**src/rtl/int_decl_gen.sv**
```systemverilog
`default_nettype none
// ============================================================================
//  Module      : int_decl_gen
//  Description : Streams one C-style declaration "int id0,id1,...;" one
//                character per output handshake. Identifier characters are
//                passed through from the input stream with a one-cycle
//                register stage. Identifier syntax errors and use of the
//                keyword "int" as an identifier raise a sticky err flag.
//  Options     : INTGEN_COMMA_SPACE_EN - when defined, a space is emitted
//                after every comma separating identifiers.
//  Revision    : 1.0 - initial release
// ============================================================================
module int_decl_gen (
    input  logic       clk,
    input  logic       reset,
    input  logic       start,
    input  logic [7:0] in_char,
    input  logic       in_valid,
    input  logic       in_end,
    input  logic       in_final,
    output logic       in_ready,
    output logic [7:0] out_char,
    output logic       out_valid,
    input  logic       out_ready,
    output logic       busy,
    output logic       done,
    output logic       err
);

`ifdef INTGEN_COMMA_SPACE_EN
    localparam logic c_COMMA_SPACE = 1'b1;
`else
    localparam logic c_COMMA_SPACE = 1'b0;
`endif

    localparam logic [7:0] c_CH_I     = 8'h69;  // 'i'
    localparam logic [7:0] c_CH_N     = 8'h6E;  // 'n'
    localparam logic [7:0] c_CH_T     = 8'h74;  // 't'
    localparam logic [7:0] c_CH_SP    = 8'h20;  // ' '
    localparam logic [7:0] c_CH_COMMA = 8'h2C;  // ','
    localparam logic [7:0] c_CH_SEMI  = 8'h3B;  // ';'
    localparam logic [7:0] c_CH_UNDER = 8'h5F;  // '_'

    typedef enum logic [3:0] {
        IDLE     = 4'd0,
        KW_I     = 4'd1,
        KW_N     = 4'd2,
        KW_T     = 4'd3,
        SP       = 4'd4,
        ID_FIRST = 4'd5,
        ID_REST  = 4'd6,
        COMMA    = 4'd7,
        CSP      = 4'd8,
        SEMI     = 4'd9,
        FIN      = 4'd10
    } state_t;

    state_t      r_state;
    state_t      w_state_next;

    logic [7:0]  r_out_char;
    logic        r_out_valid;
    logic        r_err;
    logic        r_semi_sent;
    logic [1:0]  r_kw_cnt;
    logic        r_kw_match;

    logic        w_out_free;
    logic        w_in_ready;
    logic        w_in_xfer;
    logic        w_load;
    logic [7:0]  w_load_char;
    logic        w_semi_set;
    logic        w_first;
    logic        w_char_ok;
    logic [1:0]  w_kw_pos;
    logic        w_kw_prefix;
    logic [7:0]  w_kw_exp;
    logic        w_kw_still;
    logic        w_kw_hit;

    function automatic logic f_is_alpha(input logic [7:0] c);
        return ((c >= 8'h61) && (c <= 8'h7A)) || ((c >= 8'h41) && (c <= 8'h5A));
    endfunction

    function automatic logic f_is_digit(input logic [7:0] c);
        return (c >= 8'h30) && (c <= 8'h39);
    endfunction

    // The output register can take a new character when empty or draining.
    assign w_out_free = !r_out_valid || out_ready;
    assign w_in_ready = ((r_state == ID_FIRST) || (r_state == ID_REST)) && w_out_free;
    assign w_in_xfer  = in_valid && w_in_ready;
    assign w_first    = (r_state == ID_FIRST);

    // Character class check: digits are only legal after the first position.
    assign w_char_ok = f_is_alpha(in_char) || (in_char == c_CH_UNDER) ||
                       (!w_first && f_is_digit(in_char));

    // Keyword tracker: r_kw_cnt is how many leading chars matched "int" so far,
    // r_kw_match says the identifier is still a prefix of "int".
    assign w_kw_pos    = w_first ? 2'd0 : r_kw_cnt;
    assign w_kw_prefix = w_first ? 1'b1 : r_kw_match;

    // Expected keyword character at the current identifier position.
    always_comb begin
        w_kw_exp = 8'h00;
        case (w_kw_pos)
            2'd0:    w_kw_exp = c_CH_I;
            2'd1:    w_kw_exp = c_CH_N;
            2'd2:    w_kw_exp = c_CH_T;
            default: w_kw_exp = 8'h00;
        endcase
    end

    assign w_kw_still = w_kw_prefix && (w_kw_pos != 2'd3) && (in_char == w_kw_exp);
    assign w_kw_hit   = w_kw_still && (w_kw_pos == 2'd2);

    // Next-state and output-register load selection.
    always_comb begin
        w_state_next = r_state;
        w_load       = 1'b0;
        w_load_char  = 8'h00;
        w_semi_set   = 1'b0;
        case (r_state)
            IDLE: begin
                if (start) begin
                    w_state_next = KW_I;
                end
            end
            KW_I: begin
                if (w_out_free) begin
                    w_load       = 1'b1;
                    w_load_char  = c_CH_I;
                    w_state_next = KW_N;
                end
            end
            KW_N: begin
                if (w_out_free) begin
                    w_load       = 1'b1;
                    w_load_char  = c_CH_N;
                    w_state_next = KW_T;
                end
            end
            KW_T: begin
                if (w_out_free) begin
                    w_load       = 1'b1;
                    w_load_char  = c_CH_T;
                    w_state_next = SP;
                end
            end
            SP: begin
                if (w_out_free) begin
                    w_load       = 1'b1;
                    w_load_char  = c_CH_SP;
                    w_state_next = ID_FIRST;
                end
            end
            ID_FIRST, ID_REST: begin
                if (w_in_xfer) begin
                    w_load      = 1'b1;
                    w_load_char = in_char;
                    if (in_end) begin
                        w_state_next = in_final ? SEMI : COMMA;
                    end else begin
                        w_state_next = ID_REST;
                    end
                end
            end
            COMMA: begin
                if (w_out_free) begin
                    w_load       = 1'b1;
                    w_load_char  = c_CH_COMMA;
                    w_state_next = c_COMMA_SPACE ? CSP : ID_FIRST;
                end
            end
            CSP: begin
                if (w_out_free) begin
                    w_load       = 1'b1;
                    w_load_char  = c_CH_SP;
                    w_state_next = ID_FIRST;
                end
            end
            SEMI: begin
                // Load ';' once, then wait for that very character to leave.
                if (!r_semi_sent) begin
                    if (w_out_free) begin
                        w_load      = 1'b1;
                        w_load_char = c_CH_SEMI;
                        w_semi_set  = 1'b1;
                    end
                end else if (r_out_valid && out_ready) begin
                    w_state_next = FIN;
                end
            end
            FIN: begin
                w_state_next = IDLE;
            end
            default: begin
                w_state_next = IDLE;
            end
        endcase
    end

    // State register.
    always_ff @(posedge clk) begin
        if (reset) begin
            r_state <= IDLE;
        end else begin
            r_state <= w_state_next;
        end
    end

    // Output character register: load wins, otherwise drain on handshake.
    always_ff @(posedge clk) begin
        if (reset) begin
            r_out_char  <= 8'h00;
            r_out_valid <= 1'b0;
        end else if (w_load) begin
            r_out_char  <= w_load_char;
            r_out_valid <= 1'b1;
        end else if (r_out_valid && out_ready) begin
            r_out_valid <= 1'b0;
        end
    end

    // Remembers that ';' has been queued while sitting in SEMI.
    always_ff @(posedge clk) begin
        if (reset) begin
            r_semi_sent <= 1'b0;
        end else begin
            r_semi_sent <= (r_state == SEMI) && (r_semi_sent || w_semi_set);
        end
    end

    // Keyword match tracking, advanced on every accepted identifier char.
    always_ff @(posedge clk) begin
        if (reset) begin
            r_kw_cnt   <= 2'd0;
            r_kw_match <= 1'b0;
        end else if (w_in_xfer) begin
            r_kw_cnt   <= w_kw_still ? (w_kw_pos + 2'd1) : w_kw_pos;
            r_kw_match <= w_kw_still;
        end
    end

    // Sticky error flag, cleared when a new declaration starts.
    always_ff @(posedge clk) begin
        if (reset) begin
            r_err <= 1'b0;
        end else if ((r_state == IDLE) && start) begin
            r_err <= 1'b0;
        end else if (w_in_xfer && (!w_char_ok || (in_end && w_kw_hit))) begin
            r_err <= 1'b1;
        end
    end

    assign in_ready  = w_in_ready;
    assign out_char  = r_out_char;
    assign out_valid = r_out_valid;
    assign busy      = (r_state != IDLE);
    assign done      = (r_state == FIN);
    assign err       = r_err;

endmodule
`default_nettype wire

```
**config.mk**
```make
export PLATFORM = asap7
export DESIGN_NAME = int_decl_gen
export DESIGN_NICKNAME = d
export VERILOG_FILES = /design/src/rtl/int_decl_gen.sv
export SDC_FILE = /design/constraint.sdc
export NUM_CORES = 1
export LEC_CHECK = 0
export ABC_AREA = 1
export BUFFER_PORTS_ARGS = -buffer_cell BUFx2_ASAP7_75t_R
export CORE_ASPECT_RATIO = 1.1
export CORE_MARGIN = 1
export CORE_UTILIZATION = 45
export CORNER = TC
export DETAILED_ROUTE_END_ITERATION = 7
export PLACE_DENSITY_LB_ADDON = 0.08
export SLEW_MARGIN = 20
export SYNTH_ARGS = -nofsm -noshare
export SYNTH_HDL_FRONTEND = slang
export SYNTH_SLANG_ARGS = --single-unit
```
**constraint.sdc**
```tcl
# times in ps, capacitances in fF
create_clock -name clk -period 530 [get_ports clk]
set_input_delay 79.5 -clock clk [delete_from_list [all_inputs] [get_ports clk]]
set_output_delay 79.5 -clock clk [all_outputs]
set_load 5 [all_outputs]
```
### Yosys cells after proc, flatten, opt, wreduce, memory -nomap -nowiden

Index checks and enable logic that the tools add are counted.

* register bits after elaboration: 18
* input bits: 15
* output and inout bits: 13
* logic and storage cells: 102

* add/sub/neg operators: 1
* order comparisons: 6
* equal/unequal tests: 23
* multiplexer cells: 31
* reduce and logical (&&, ||, !) cells: 34

Operators with widths (count)
* $pmux W8 S7: 1
* $mux W4: 10
* $pmux W4 S7: 1
* $mux W6: 4
* $mux W7: 3
* $pmux W7 S3: 1
* $eq A4 B3 Y1 const B: 4
* $ge A8 B7 Y1 const B: 2
* $le A8 B7 Y1 const B: 2
* $ne A2 B2 Y1 const B: 8
* $logic_and A1 B1 Y1: 14
* $eq A4 B4 Y1 const B: 3
* $eq A4 B2 Y1 const B: 2
* $eq A8 B7 Y1 const B: 1
* $eq A8 B8 Y1: 1
* $ge A8 B6 Y1 const B: 1
* $le A8 B6 Y1 const B: 1
* $mux W8: 1
* $reduce_and A8 Y1: 1
* $logic_or A1 B1 Y1: 7
* $mux W1: 7
* $reduce_or A2 Y1: 3
* $reduce_or A6 Y1: 1
* $eq A4 B1 Y1 const B: 1
* 12 further kinds: 15

### Depth between registers and ports, before layout

Gate-level depths: netlist of run 1.

* depth after elaboration: 10
* gate-level depth with buffers: 10
* gate-level depth less buffers: 10

### Least setup slack after synthesis of run 1

Ideal clock, no wire load.

* path kind: input port to flip-flop
* from: input port out_ready
* to: register r_kw_cnt[0]
* library setup time: 20.4 ps
* arrival: 266.8 ps
* data required time: 509.6 ps
* setup slack: 242.8 ps
* stages on the path: 9
* path buffers: 0
* cells stage by stage: NOR2x2 -> INVx2 -> NAND2x2 -> NOR2x2 -> NAND2x2 -> INVx2 -> AO21x1 -> AND2x4 -> NOR2x2

* longest elaborated chain between the ends: 3

Ends and longest elaborated chain
* start, declared: RTL line 24 `input logic out_ready,`
* $logic_or A1 B1 Y1: RTL line 91 `assign w_out_free = !r_out_valid || out_ready;`
* $logic_and A1 B1 Y1: RTL line 92 `assign w_in_ready = ((r_state == ID_FIRST) || (r_state == ID_REST)) && w_out_free;`
* via in_ready: RTL line 21 `output logic in_ready,`
* $logic_and A1 B1 Y1: RTL line 93 `assign w_in_xfer = in_valid && w_in_ready;`
* end signal, assigned: RTL line 242 `r_kw_cnt <= w_kw_still ? (w_kw_pos + 2'd1) : w_kw_pos;`
* end, declared: RTL line 65 `logic [1:0] r_kw_cnt;`

The timed path passes the listed nets, and every way through them passes these cells.
A chain may end at the register's enable or synchronous reset.

### Worst setup path after layout of run 1

* from: register r_state[3]
* to: output port in_ready

* longest elaborated chain between the ends: 3
* elaborated cells on any way between the ends: 4
* those cells by class: eq/ne (2); reduce/logical (2)

Ends and longest elaborated chain
* start, declared: RTL line 58 `state_t r_state;`
* start signal, assigned: RTL line 210 `r_state <= w_state_next;`
* $eq A4 B3 Y1: RTL line 92
* $logic_or A1 B1 Y1 *: RTL line 92
* $logic_and A1 B1 Y1 *: RTL line 92
* end, declared: RTL line 21

Every way passes the cells marked *; elsewhere a longest branch is shown, timed or not.

==> flow_summary.ini, run 1 <==
[synth]
netlist-cell-type-count = 32
synth_cells = 215
synth-seq-cells = 18
yosysMostFrequentCell = INVx1
synth_top_area_share_pct = 20.75
postSynthAreaPerCell_um2 = 0.1177
yosys-top-cells-area = DFFHQNx1 21%, OAI21x1 9.7%, NOR2x1 8.6%
yosysWarningCount = 1
yosys_most_used_dff = DFFHQNx1
synth_area_um2 = 25.30
synth_top_area_cell = DFFHQNx1
synth_common_cells = 29 x INVx1, 25 x NOR2x1, 21 x OAI21x1, 18 x DFFHQNx1, 16 x AOI21x1
ys_seq_area_share_pct = 20.75
synth-async-reset-ratio_pct = 0
syn_nets = 230

[global_routing]
grt_pass1_vias = 1748
grt-ovfl-total = 0
grt_usage_pct = 7.013
grt_pass1_wl_um = 820
grt_max_degree = 15

[clocking]
cts-hold-fix-buffers = 0
cts_resized = 0
clockBufferDepth = 2
cts_tree = done
cts-root-buf = BUFx2
clk_latency_ps = 47
cts_setup_buffers = 0
clock_sinks = 18
htree_levels = 1
cts_made_buffers = 3
clk_pin_slew_ps = 35

[setup_path]
critPathKind = register to output port
crit_top_cell = NOR2x2
crit_path_top_delay_cell = DFFHQNx1
cp-start-kind = register
cp.required_ps = 451
rr_worst_depth = 9
cp_max_fo = 6
cp_cell_sequence = INVx4 > NOR2x2 > NAND2x2 > NOR2x2 > BUFx2
worst_ep_arrival_time_ps = 244
crit_cells = 5
cp_num_buf_inv = 2
crit_family = flip-flops
crit_path_end_kind = output port
slowest_delay_ps = 78

[layout]
post-route-util_pct = 53.79
drive_gt1_share_pct = 31.95
instances_no_fill = 297
synthToLayoutAreaGrowth_pct = 13.72
diodes = 0
nets = 257

[pwr]
intPower_uw = 112.4
p_clk_share_pct = 10.6
power.density_nw_per_um2 = 7608
p_seq_share_pct = 30.1
switching_share_pct = 48.63
leakage_nw = 24.57
ir_worst_vdd_v = 0.001550
p_switching_uw = 106.4
comb_power_share_pct = 59.3

[routing]
via_count = 1801
via_per_inst = 6.064
drtAntennaViolNets = 0
drc_errors = 0
drt_wl_total_um = 488
firstDrtPassIters = 2
wire_per_inst_um = 1.643
first_iter_violations = 29

[timing]
fin_tns_setup_ps = 0
slew_headroom_pct = 68.45
period_needed_ps = 323.6
drv_slew = 0
fin_ws_ps = 206.4
finalHoldViolCount = 0
fin_crit_sh_pct = 61.06
fmax_mhz = 3090
setup_viol = 0
tightest_slew_ps = 101.0
finClkSkew_ps = 3.561
rsz0062_at_grt = no

[floorplanning]
num_rows = 28
die_h_um = 9.863
start_util_pct = 47.30
pin_count = 28
core_um2 = 53.48
dieArea_um2 = 90.23
die_w_um = 9.148

[run_status]
status = finished clean

[placed_design]
gp_congestion = 0.5340
io_buffer_count = 27
place_inst = 293
pre_cts_slack_ps = 186.9
hpwl_um = 405

[min_path]
worstHoldPathCells = 3
min_path_type = input port to register

[run]
max-cap-violations = 0
-- cell type report --
cell class              count  area, um^2
inverters                  38       1.866
multi-input cells         154       17.71
well taps                  56       1.633
clock buffers               4      0.3353
fillers                   312       24.71
repair buffers             27       1.968
flip-flops and latches     18       5.249
-- metrics by stage --
stage | hold WS [ps] | area (um^2) | power [mW]
3_3_place_gp | 68.43 | 28.43 | 0.1984
4_1_cts | 62.19 | 28.77 | 0.2203
2_1_floorplan | 66.58 | 25.30 | 0.1793
3_5_place_dp | 68.88 | 28.43 | 0.1986
6_report | 61.47 | 28.77 | 0.2188
5_1_grt | 62.35 | 28.77 | 0.2277
-- sequential cells by signal (all words and copies together), names as in the netlist --
signal,cells
r_semi_sent,1
out_valid,1
r_state,4
out_char,8
r_kw_cnt,2
r_kw_match,1
err,1
-- worst reg2reg max path, stage by stage (launching register included) --
cell and delay (ps):
DFFHQNx1 78, INVx4 23, NOR2x2 24, NAND2x2 24, NOR2x2 16, NAND2x2 43, INVx2 39, AO21x1 32
AND2x4 21, NOR2x2 9
-- per-layer routing --
layer  global-route usage [%]  wire, um  vias up
M4                      2.400        25       16
M6                          0         0        0
M1                          -         -      752
M7                          0         0        -
M3                      14.08       237       56
M5                      1.455        13        0
M2                      15.90       212      977
-- power by group through the flow --
stage / sequential (mW) / clock, mW / combinational, mW
2_1_floorplan: 0.0670 / 0 / 0.112
3_3_place_gp: 0.0680 / 0 / 0.130
3_5_place_dp: 0.0681 / 0 / 0.130
4_1_cts: 0.0661 / 0.0235 / 0.131
5_1_grt: 0.0667 / 0.0247 / 0.136
6_report: 0.0660 / 0.0232 / 0.130
-- cell usage in the layout (no fill, tap or decap) --
cell | synthesis | routed
INVx2 | 5 | 5
AND4x1 | 2 | 2
NOR2x2 | 7 | 7
AND2x4 | 2 | 2
INVx4 | 1 | 1
XOR2x2 | 2 | 2
DFFHQNx1 | 18 | 18
AND3x1 | 5 | 5
OA211x2 | 1 | 1
AND3x4 | 1 | 1
AO21x1 | 15 | 15
OAI21x1 | 21 | 21
NAND2x2 | 8 | 8
AND2x2 | 2 | 2
NOR3x2 | 1 | 1
NAND3x2 | 1 | 1
OR2x2 | 1 | 1
NAND3x1 | 11 | 11
AOI211x1 | 1 | 1
AOI21x1 | 16 | 16
NOR2x1 | 25 | 25
BUFx4f | 0 | 1
INVx1 | 29 | 29
OAI22x1 | 2 | 2
XNOR2x2 | 1 | 1
INVx3 | 3 | 3
OA21x2 | 10 | 10
NAND2x1 | 12 | 12
OR3x1 | 4 | 4
NOR3x1 | 3 | 3
BUFx2 | 2 | 30
-- cells by family after synthesis --
| logic type | share of synthesized area, % |
|---|---|
| AND/OR/NAND/NOR | 39.54 |
| AO/OA/AOI/OAI | 28.59 |
| buffers and inverters | 9.222 |
| flip-flops | 20.75 |
| XOR/XNOR | 1.902 |
-- worst paths after layout --
path / slack [ps] / from / to
worst min register to register: 68 / out_char[3]$_SDFFE_PP0P_ / out_char[3]$_SDFFE_PP0P_
worst max-delay path: 206 / r_state[3]$_SDFFE_PP0P_ / in_ready
worst min-delay path: 61 / start / err$_SDFFE_PP0P_
worst max register to register: 209 / r_state[3]$_SDFFE_PP0P_ / r_kw_cnt[0]$_SDFFE_PP0P_
(Power assumes the default switching activity.)
==> inputs of run 2 (changes only) <==
--- a/config.mk
+++ b/config.mk
@@ -5,7 +5,7 @@
 export SDC_FILE = /design/constraint.sdc
 export NUM_CORES = 1
 export LEC_CHECK = 0
-export ABC_AREA = 1
+export ABC_AREA = 0
 export BUFFER_PORTS_ARGS = -buffer_cell BUFx2_ASAP7_75t_R
 export CORE_ASPECT_RATIO = 1.1
 export CORE_MARGIN = 1
==> constraint.sdc (replaced) <==
# times in ps, capacitances in fF
create_clock -name clk -period 260 [get_ports clk]
set_input_delay 39 -clock clk [delete_from_list [all_inputs] [get_ports clk]]
set_output_delay 39 -clock clk [all_outputs]
set_load 5 [all_outputs]
==> flow_summary.ini, run 2 <==
[run_status]
status = finished with violations
violations = negative setup slack

[routing]
drt_wl_total_um = 531
via_count = 1995
wl_m2_um = 201
via_per_inst = 6.541
drtAntennaViolNets = 0
m4WireLength_um = 46
first_iter_violations = 35
m3_length_um = 272
firstDrtPassIters = 3
wire_per_inst_um = 1.741
drc_errors = 0

[clocking]
cts_tree = done
clockBufferDepth = 2
cts_made_buffers = 3
cts-root-buf = BUFx2
clock_sinks = 18
htree_levels = 1
cts-hold-fix-buffers = 0
clk_latency_ps = 46
clk_pin_slew_ps = 33

[pwr]
power.density_nw_per_um2 = 23820
leakage_nw = 29.48
finalPower_uw = 696.5
ir_worst_vdd_v = 0.003752

[floorplanning]
pin_count = 28
num_rows = 26
dieArea_um2 = 78.46
core_um2 = 45.49
start_util_pct = 46.51
die_w_um = 8.537
die_h_um = 9.191

[layout]
n_fill_cell = 263
final_cell_area_um2 = 29.25
drive_gt1_share_pct = 52.57
nets = 269
final_cell_mix = 43 x BUFx3, 28 x BUFx2, 25 x INVx1, 20 x OA21x2, 17 x DFFHQNx1
synthToLayoutAreaGrowth_pct = 38.25
seqCellArea_um2 = 5.263
post-route-util_pct = 64.29
instances_no_fill = 305
diodes = 0
multi_input_area_um2 = 14.04
largest_reg_flops = 8
layout_commonest_cell = BUFx3

[setup_path]
rr_worst_depth = 6
regToRegSetupSlack_ps = -36
crit_path_top_delay_cell = DFFHQNx2
crit_cells = 6
worst_ep_arrival_time_ps = 343
worstReg2RegEnd = r_kw_cnt[0]$_SDFFE_PP0P_
crit_top_cell = OR3x1
reg2reg_from = r_state[1]$_SDFFE_PP0P_
cp_cell_sequence = XNOR2x1 > OR3x1 > OR3x1 > BUFx3 > OR5x1 > OA211x2
cp_num_buf_inv = 1
crit_family = simple AND/OR/NAND/NOR gates
cp_max_fo = 4
cp.required_ps = 307
cp-start-kind = register
slowest_delay_ps = 81
critPathKind = register to register
crit_path_end_kind = register

[placed_design]
io_buffer_count = 27
postPlaceCellArea_um2 = 27.16
gp_congestion = 0.5238
hpwl_um = 406.7
place_inst = 289

[timing]
setup_viol = 20
period_needed_ps = 296.1
drv_slew = 0
slew_headroom_pct = 74.11
finClkSkew_ps = 4.183
fmax_mhz = 3378
tightest_slew_ps = 82.84
fin_tns_setup_ps = -427.4
fin_ws_ps = -36.06
rsz0062_at_grt = yes
fin_crit_sh_pct = 113.9
finalHoldViolCount = 0

[synth]
yosys-top-cells-area = DFFHQNx1 25%, OA21x2 9.6%, AO21x1 5.8%
netlist-cell-type-count = 33
synth_cells = 187
postSynthAreaPerCell_um2 = 0.1131
synth_top_area_share_pct = 24.81
yosysWarningCount = 1
synth-async-reset-ratio_pct = 0
yosys_most_used_dff = DFFHQNx1
synth_area_um2 = 21.16
synth_top_area_cell = DFFHQNx1
synth_common_cells = 26 x INVx1, 20 x OA21x2, 18 x DFFHQNx1, 14 x AO21x1, 13 x OR3x1
syn_nets = 202
yosysMostFrequentCell = INVx1
ys_seq_area_share_pct = 24.81
synth-seq-cells = 18

[global_routing]
grt_max_degree = 14
grt_pass1_vias = 1859
grt_pass1_wl_um = 843
grt_usage_pct = 8.560
grt-ovfl-total = 0

[min_path]
min_to = err$_SDFFE_PP0P_
worstHoldPathCells = 2
hp-start = start
min_path_type = input port to register

[run]
max-cap-violations = 0
-- run 2: worst max-delay path by stage --
stage	to	startpoint	slack (ps)
2_1_floorplan	r_kw_cnt[1]$_SDFFE_PP0P_	r_state[1]$_SDFFE_PP0P_	-38
3_3_place_gp	r_kw_cnt[0]$_SDFFE_PP0P_	r_state[1]$_SDFFE_PP0P_	-25
3_5_place_dp	r_kw_cnt[0]$_SDFFE_PP0P_	r_state[1]$_SDFFE_PP0P_	-31
4_1_cts	r_kw_cnt[1]$_SDFFE_PP0P_	r_state[1]$_SDFFE_PP0P_	-30
5_1_grt	r_kw_cnt[0]$_SDFFE_PP0P_	r_state[1]$_SDFFE_PP0P_	-39
6_report	r_kw_cnt[0]$_SDFFE_PP0P_	r_state[1]$_SDFFE_PP0P_	-36
-- run 2: repair_timing --
action / CTS / global route
gates resized for setup: 15 / 2
pin swaps: 9 / 11
cloned: 1 / 0
setup buffers: 6 / 5
endpoints found under the hold margin: 0 / 0
endpoints found under the setup margin: 20 / 20
-- run 2: cells by family after synthesis --
group                  synth area share (%)
AND/OR/NAND/NOR                       29.63
AO/OA/AOI/OAI                         31.84
buffers and inverters                 11.37
flip-flops                            24.81
XOR/XNOR                              2.343
-- run 2: metrics by stage --
stage	hold slack, ps	setup slack, ps
6_report	9.650	-36.06
5_1_grt	7.857	-38.52
4_1_cts	8.204	-30.16
3_5_place_dp	63.55	-30.89
3_3_place_gp	63.31	-25.38
2_1_floorplan	42.79	-38.10
-- run 2: final cells by class --
type                    instances  area share [%]
repair buffers                 77           23.48
multi-input cells             127           48.01
well taps                      52           5.184
inverters                      27           4.187
clock buffers                   4           1.147
flip-flops and latches         18           18.00
-- run 2: power breakdown --
group          switching [mW]  internal (mW)
clock network          0.0267         0.0189
registers              0.0191          0.127
logic                   0.238          0.267
-- run 2: worst reg2reg max path: stages, from the launching register on --
cell	delay, ps
DFFHQNx2	81
XNOR2x1	34
OR3x1	35
OR3x1	42
BUFx3	28
OR5x1	41
OA211x2	37
-- run 2: routing by layer --
layer	global-route usage, %	part of all wire (%)	vias to the layer above
M1	-	-	801
M2	18.70	38	1074
M3	18.31	51	105
M4	2.106	8.7	15
M5	1.932	2.3	0
M6	0	0	0
M7	0	0	-
==> inputs of run 3 (changes only) <==
--- a/config.mk
+++ b/config.mk
@@ -12,7 +12,9 @@
 export CORE_UTILIZATION = 45
 export CORNER = TC
 export DETAILED_ROUTE_END_ITERATION = 7
+export GPL_ROUTABILITY_DRIVEN = 0
 export PLACE_DENSITY_LB_ADDON = 0.08
+export RECOVER_POWER = 100
 export SLEW_MARGIN = 20
 export SYNTH_ARGS = -nofsm -noshare
 export SYNTH_HDL_FRONTEND = slang
==> flow_summary.ini, run 3 (synthesis results as in run 2) <==
[run_status]
status = finished with violations
violations = negative setup slack

[floorplanning]
die_w_um = 8.537
pin_count = 28
core_um2 = 45.49
start_util_pct = 46.51
num_rows = 26
dieArea_um2 = 78.46
die_h_um = 9.191

[routing]
firstDrtPassIters = 3
first_iter_violations = 35
m4WireLength_um = 47
via_per_inst = 6.538
wire_per_inst_um = 1.744
wl_m2_um = 199
drt_wl_total_um = 532
drtAntennaViolNets = 0
via_count = 1994
m3_length_um = 273
drc_errors = 0

[placed_design]
pre_cts_slack_ps = -30.89
place_inst = 289
hpwl_um = 406.7
io_buffer_count = 27
postPlaceCellArea_um2 = 27.16

[global_routing]
grt-ovfl-total = 0
grt_pass1_wl_um = 843
grt_usage_pct = 8.560
grt_max_degree = 14
grt_pass1_vias = 1859

[clocking]
cts_made_buffers = 3
clk_latency_ps = 46
clockBufferDepth = 2
cts-root-buf = BUFx2
clk_pin_slew_ps = 33
cts-hold-fix-buffers = 0
cts_tree = done
htree_levels = 1
clock_sinks = 18

[timing]
setup_viol = 20
fin_crit_sh_pct = 114.0
finalHoldViolCount = 0
slew_headroom_pct = 74.13
fmax_mhz = 3374
tightest_slew_ps = 82.79
period_needed_ps = 296.4
rsz0062_at_grt = yes
drv_slew = 0
fin_ws_ps = -36.35
finClkSkew_ps = 4.160

[layout]
diodes = 0
instances_no_fill = 305
layout_commonest_cell = BUFx3
final_cell_mix = 42 x BUFx3, 29 x BUFx2, 25 x INVx1, 20 x OA21x2, 17 x DFFHQNx1
largest_reg_flops = 8
post-route-util_pct = 64.26
synthToLayoutAreaGrowth_pct = 38.18
nets = 269
drive_gt1_share_pct = 52.57
final_cell_area_um2 = 29.23

[setup_path]
cp_cell_sequence = XNOR2x1 > OR3x1 > OR3x1 > BUFx3 > OR5x1 > OA211x2
endpoint = r_kw_cnt[0]$_SDFFE_PP0P_
worst_ep_arrival_time_ps = 344
cp.required_ps = 307
crit_cells = 6
crit_path_top_delay_cell = DFFHQNx2
reg2reg_from = r_state[1]$_SDFFE_PP0P_
worstReg2RegEnd = r_kw_cnt[0]$_SDFFE_PP0P_
critPathKind = register to register
crit_start = r_state[1]$_SDFFE_PP0P_
cp_num_buf_inv = 1
cp-start-kind = register
slowest_delay_ps = 81
crit_path_end_kind = register
cp_max_fo = 4
crit_family = simple AND/OR/NAND/NOR gates
regToRegSetupSlack_ps = -36
crit_top_cell = OR3x1
rr_worst_depth = 6

[pwr]
leakage_nw = 29.44
power.density_nw_per_um2 = 23790
ir_worst_vdd_v = 0.003748

[run]
max-cap-violations = 0

[min_path]
min_path_type = input port to register
## run 3: cell count changes in the layout (fill, tap and decap cells not counted)
cell   delta
BUFx3     -1
BUFx2     +1
## run 3: what timing repair did
item | in CTS | in global routing
cloned | 1 | 0
pin swaps | 9 | 11
setup buffers | 6 | 5
setup endpoints to repair | 20 | 20
gates resized for setup | 15 | 2
## run 3: how the worst min path moves through the flow
stage / start / end / slack [ps] / cells after the start
CTS: start / err$_SDFFE_PP0P_ / 8 / 2
global placement: start / err$_SDFFE_PP0P_ / 63 / 2
detailed placement: start / err$_SDFFE_PP0P_ / 64 / 2
global route: start / err$_SDFFE_PP0P_ / 8 / 2
floorplan: start / err$_SDFFE_PP0P_ / 43 / 1
finish: start / err$_SDFFE_PP0P_ / 10 / 2
## run 3: metrics by stage
step	hold slack, ps	total power, mW	setup TNS (ps)
final	9.588	0.6955	-440.0
after global routing	7.857	0.7192	-553.4
after CTS	8.204	0.6801	-370.2
after detailed placement	63.55	0.6018	-285.6
after global placement	63.31	0.5982	-239.6
after floorplan	42.79	0.4821	-200.0
## run 3: worst reg2reg max path, delay by kind of cell (launching register included)
| kind | cells | stage delay, ps |
|---|---|---|
| AOI/OAI and AO/OA | 1 | 37 |
| xor gates and xnor gates | 1 | 34 |
| buffers and inverters | 1 | 28 |
| DFF | 1 | 81 |
| and+or+nand+nor | 3 | 118 |
## run 3: layer usage
metal	GRT usage [%]	vias up	part of all wire, %
M7	0	-	0
M6	0	0	0
M5	1.932	0	2.3
M4	2.106	15	8.8
M3	18.31	107	51
M2	18.70	1071	37
M1	-	801	-
## run 3: area by class of cell
| class | count | area, um^2 |
|---|---|---|
| inverter | 27 | 1.225 |
| multi-input combinational | 127 | 14.04 |
| fill | 264 | 16.26 |
| clock buffer | 4 | 0.3353 |
| timing repair buffer | 77 | 6.853 |
| tap | 52 | 1.516 |
| sequential | 18 | 5.263 |
## run 3: power by group
group	internal [mW]	switching (mW)	total, mW
Combinational	0.266	0.238	0.503
Sequential	0.127	0.0191	0.146
Clock	0.0189	0.0268	0.0457
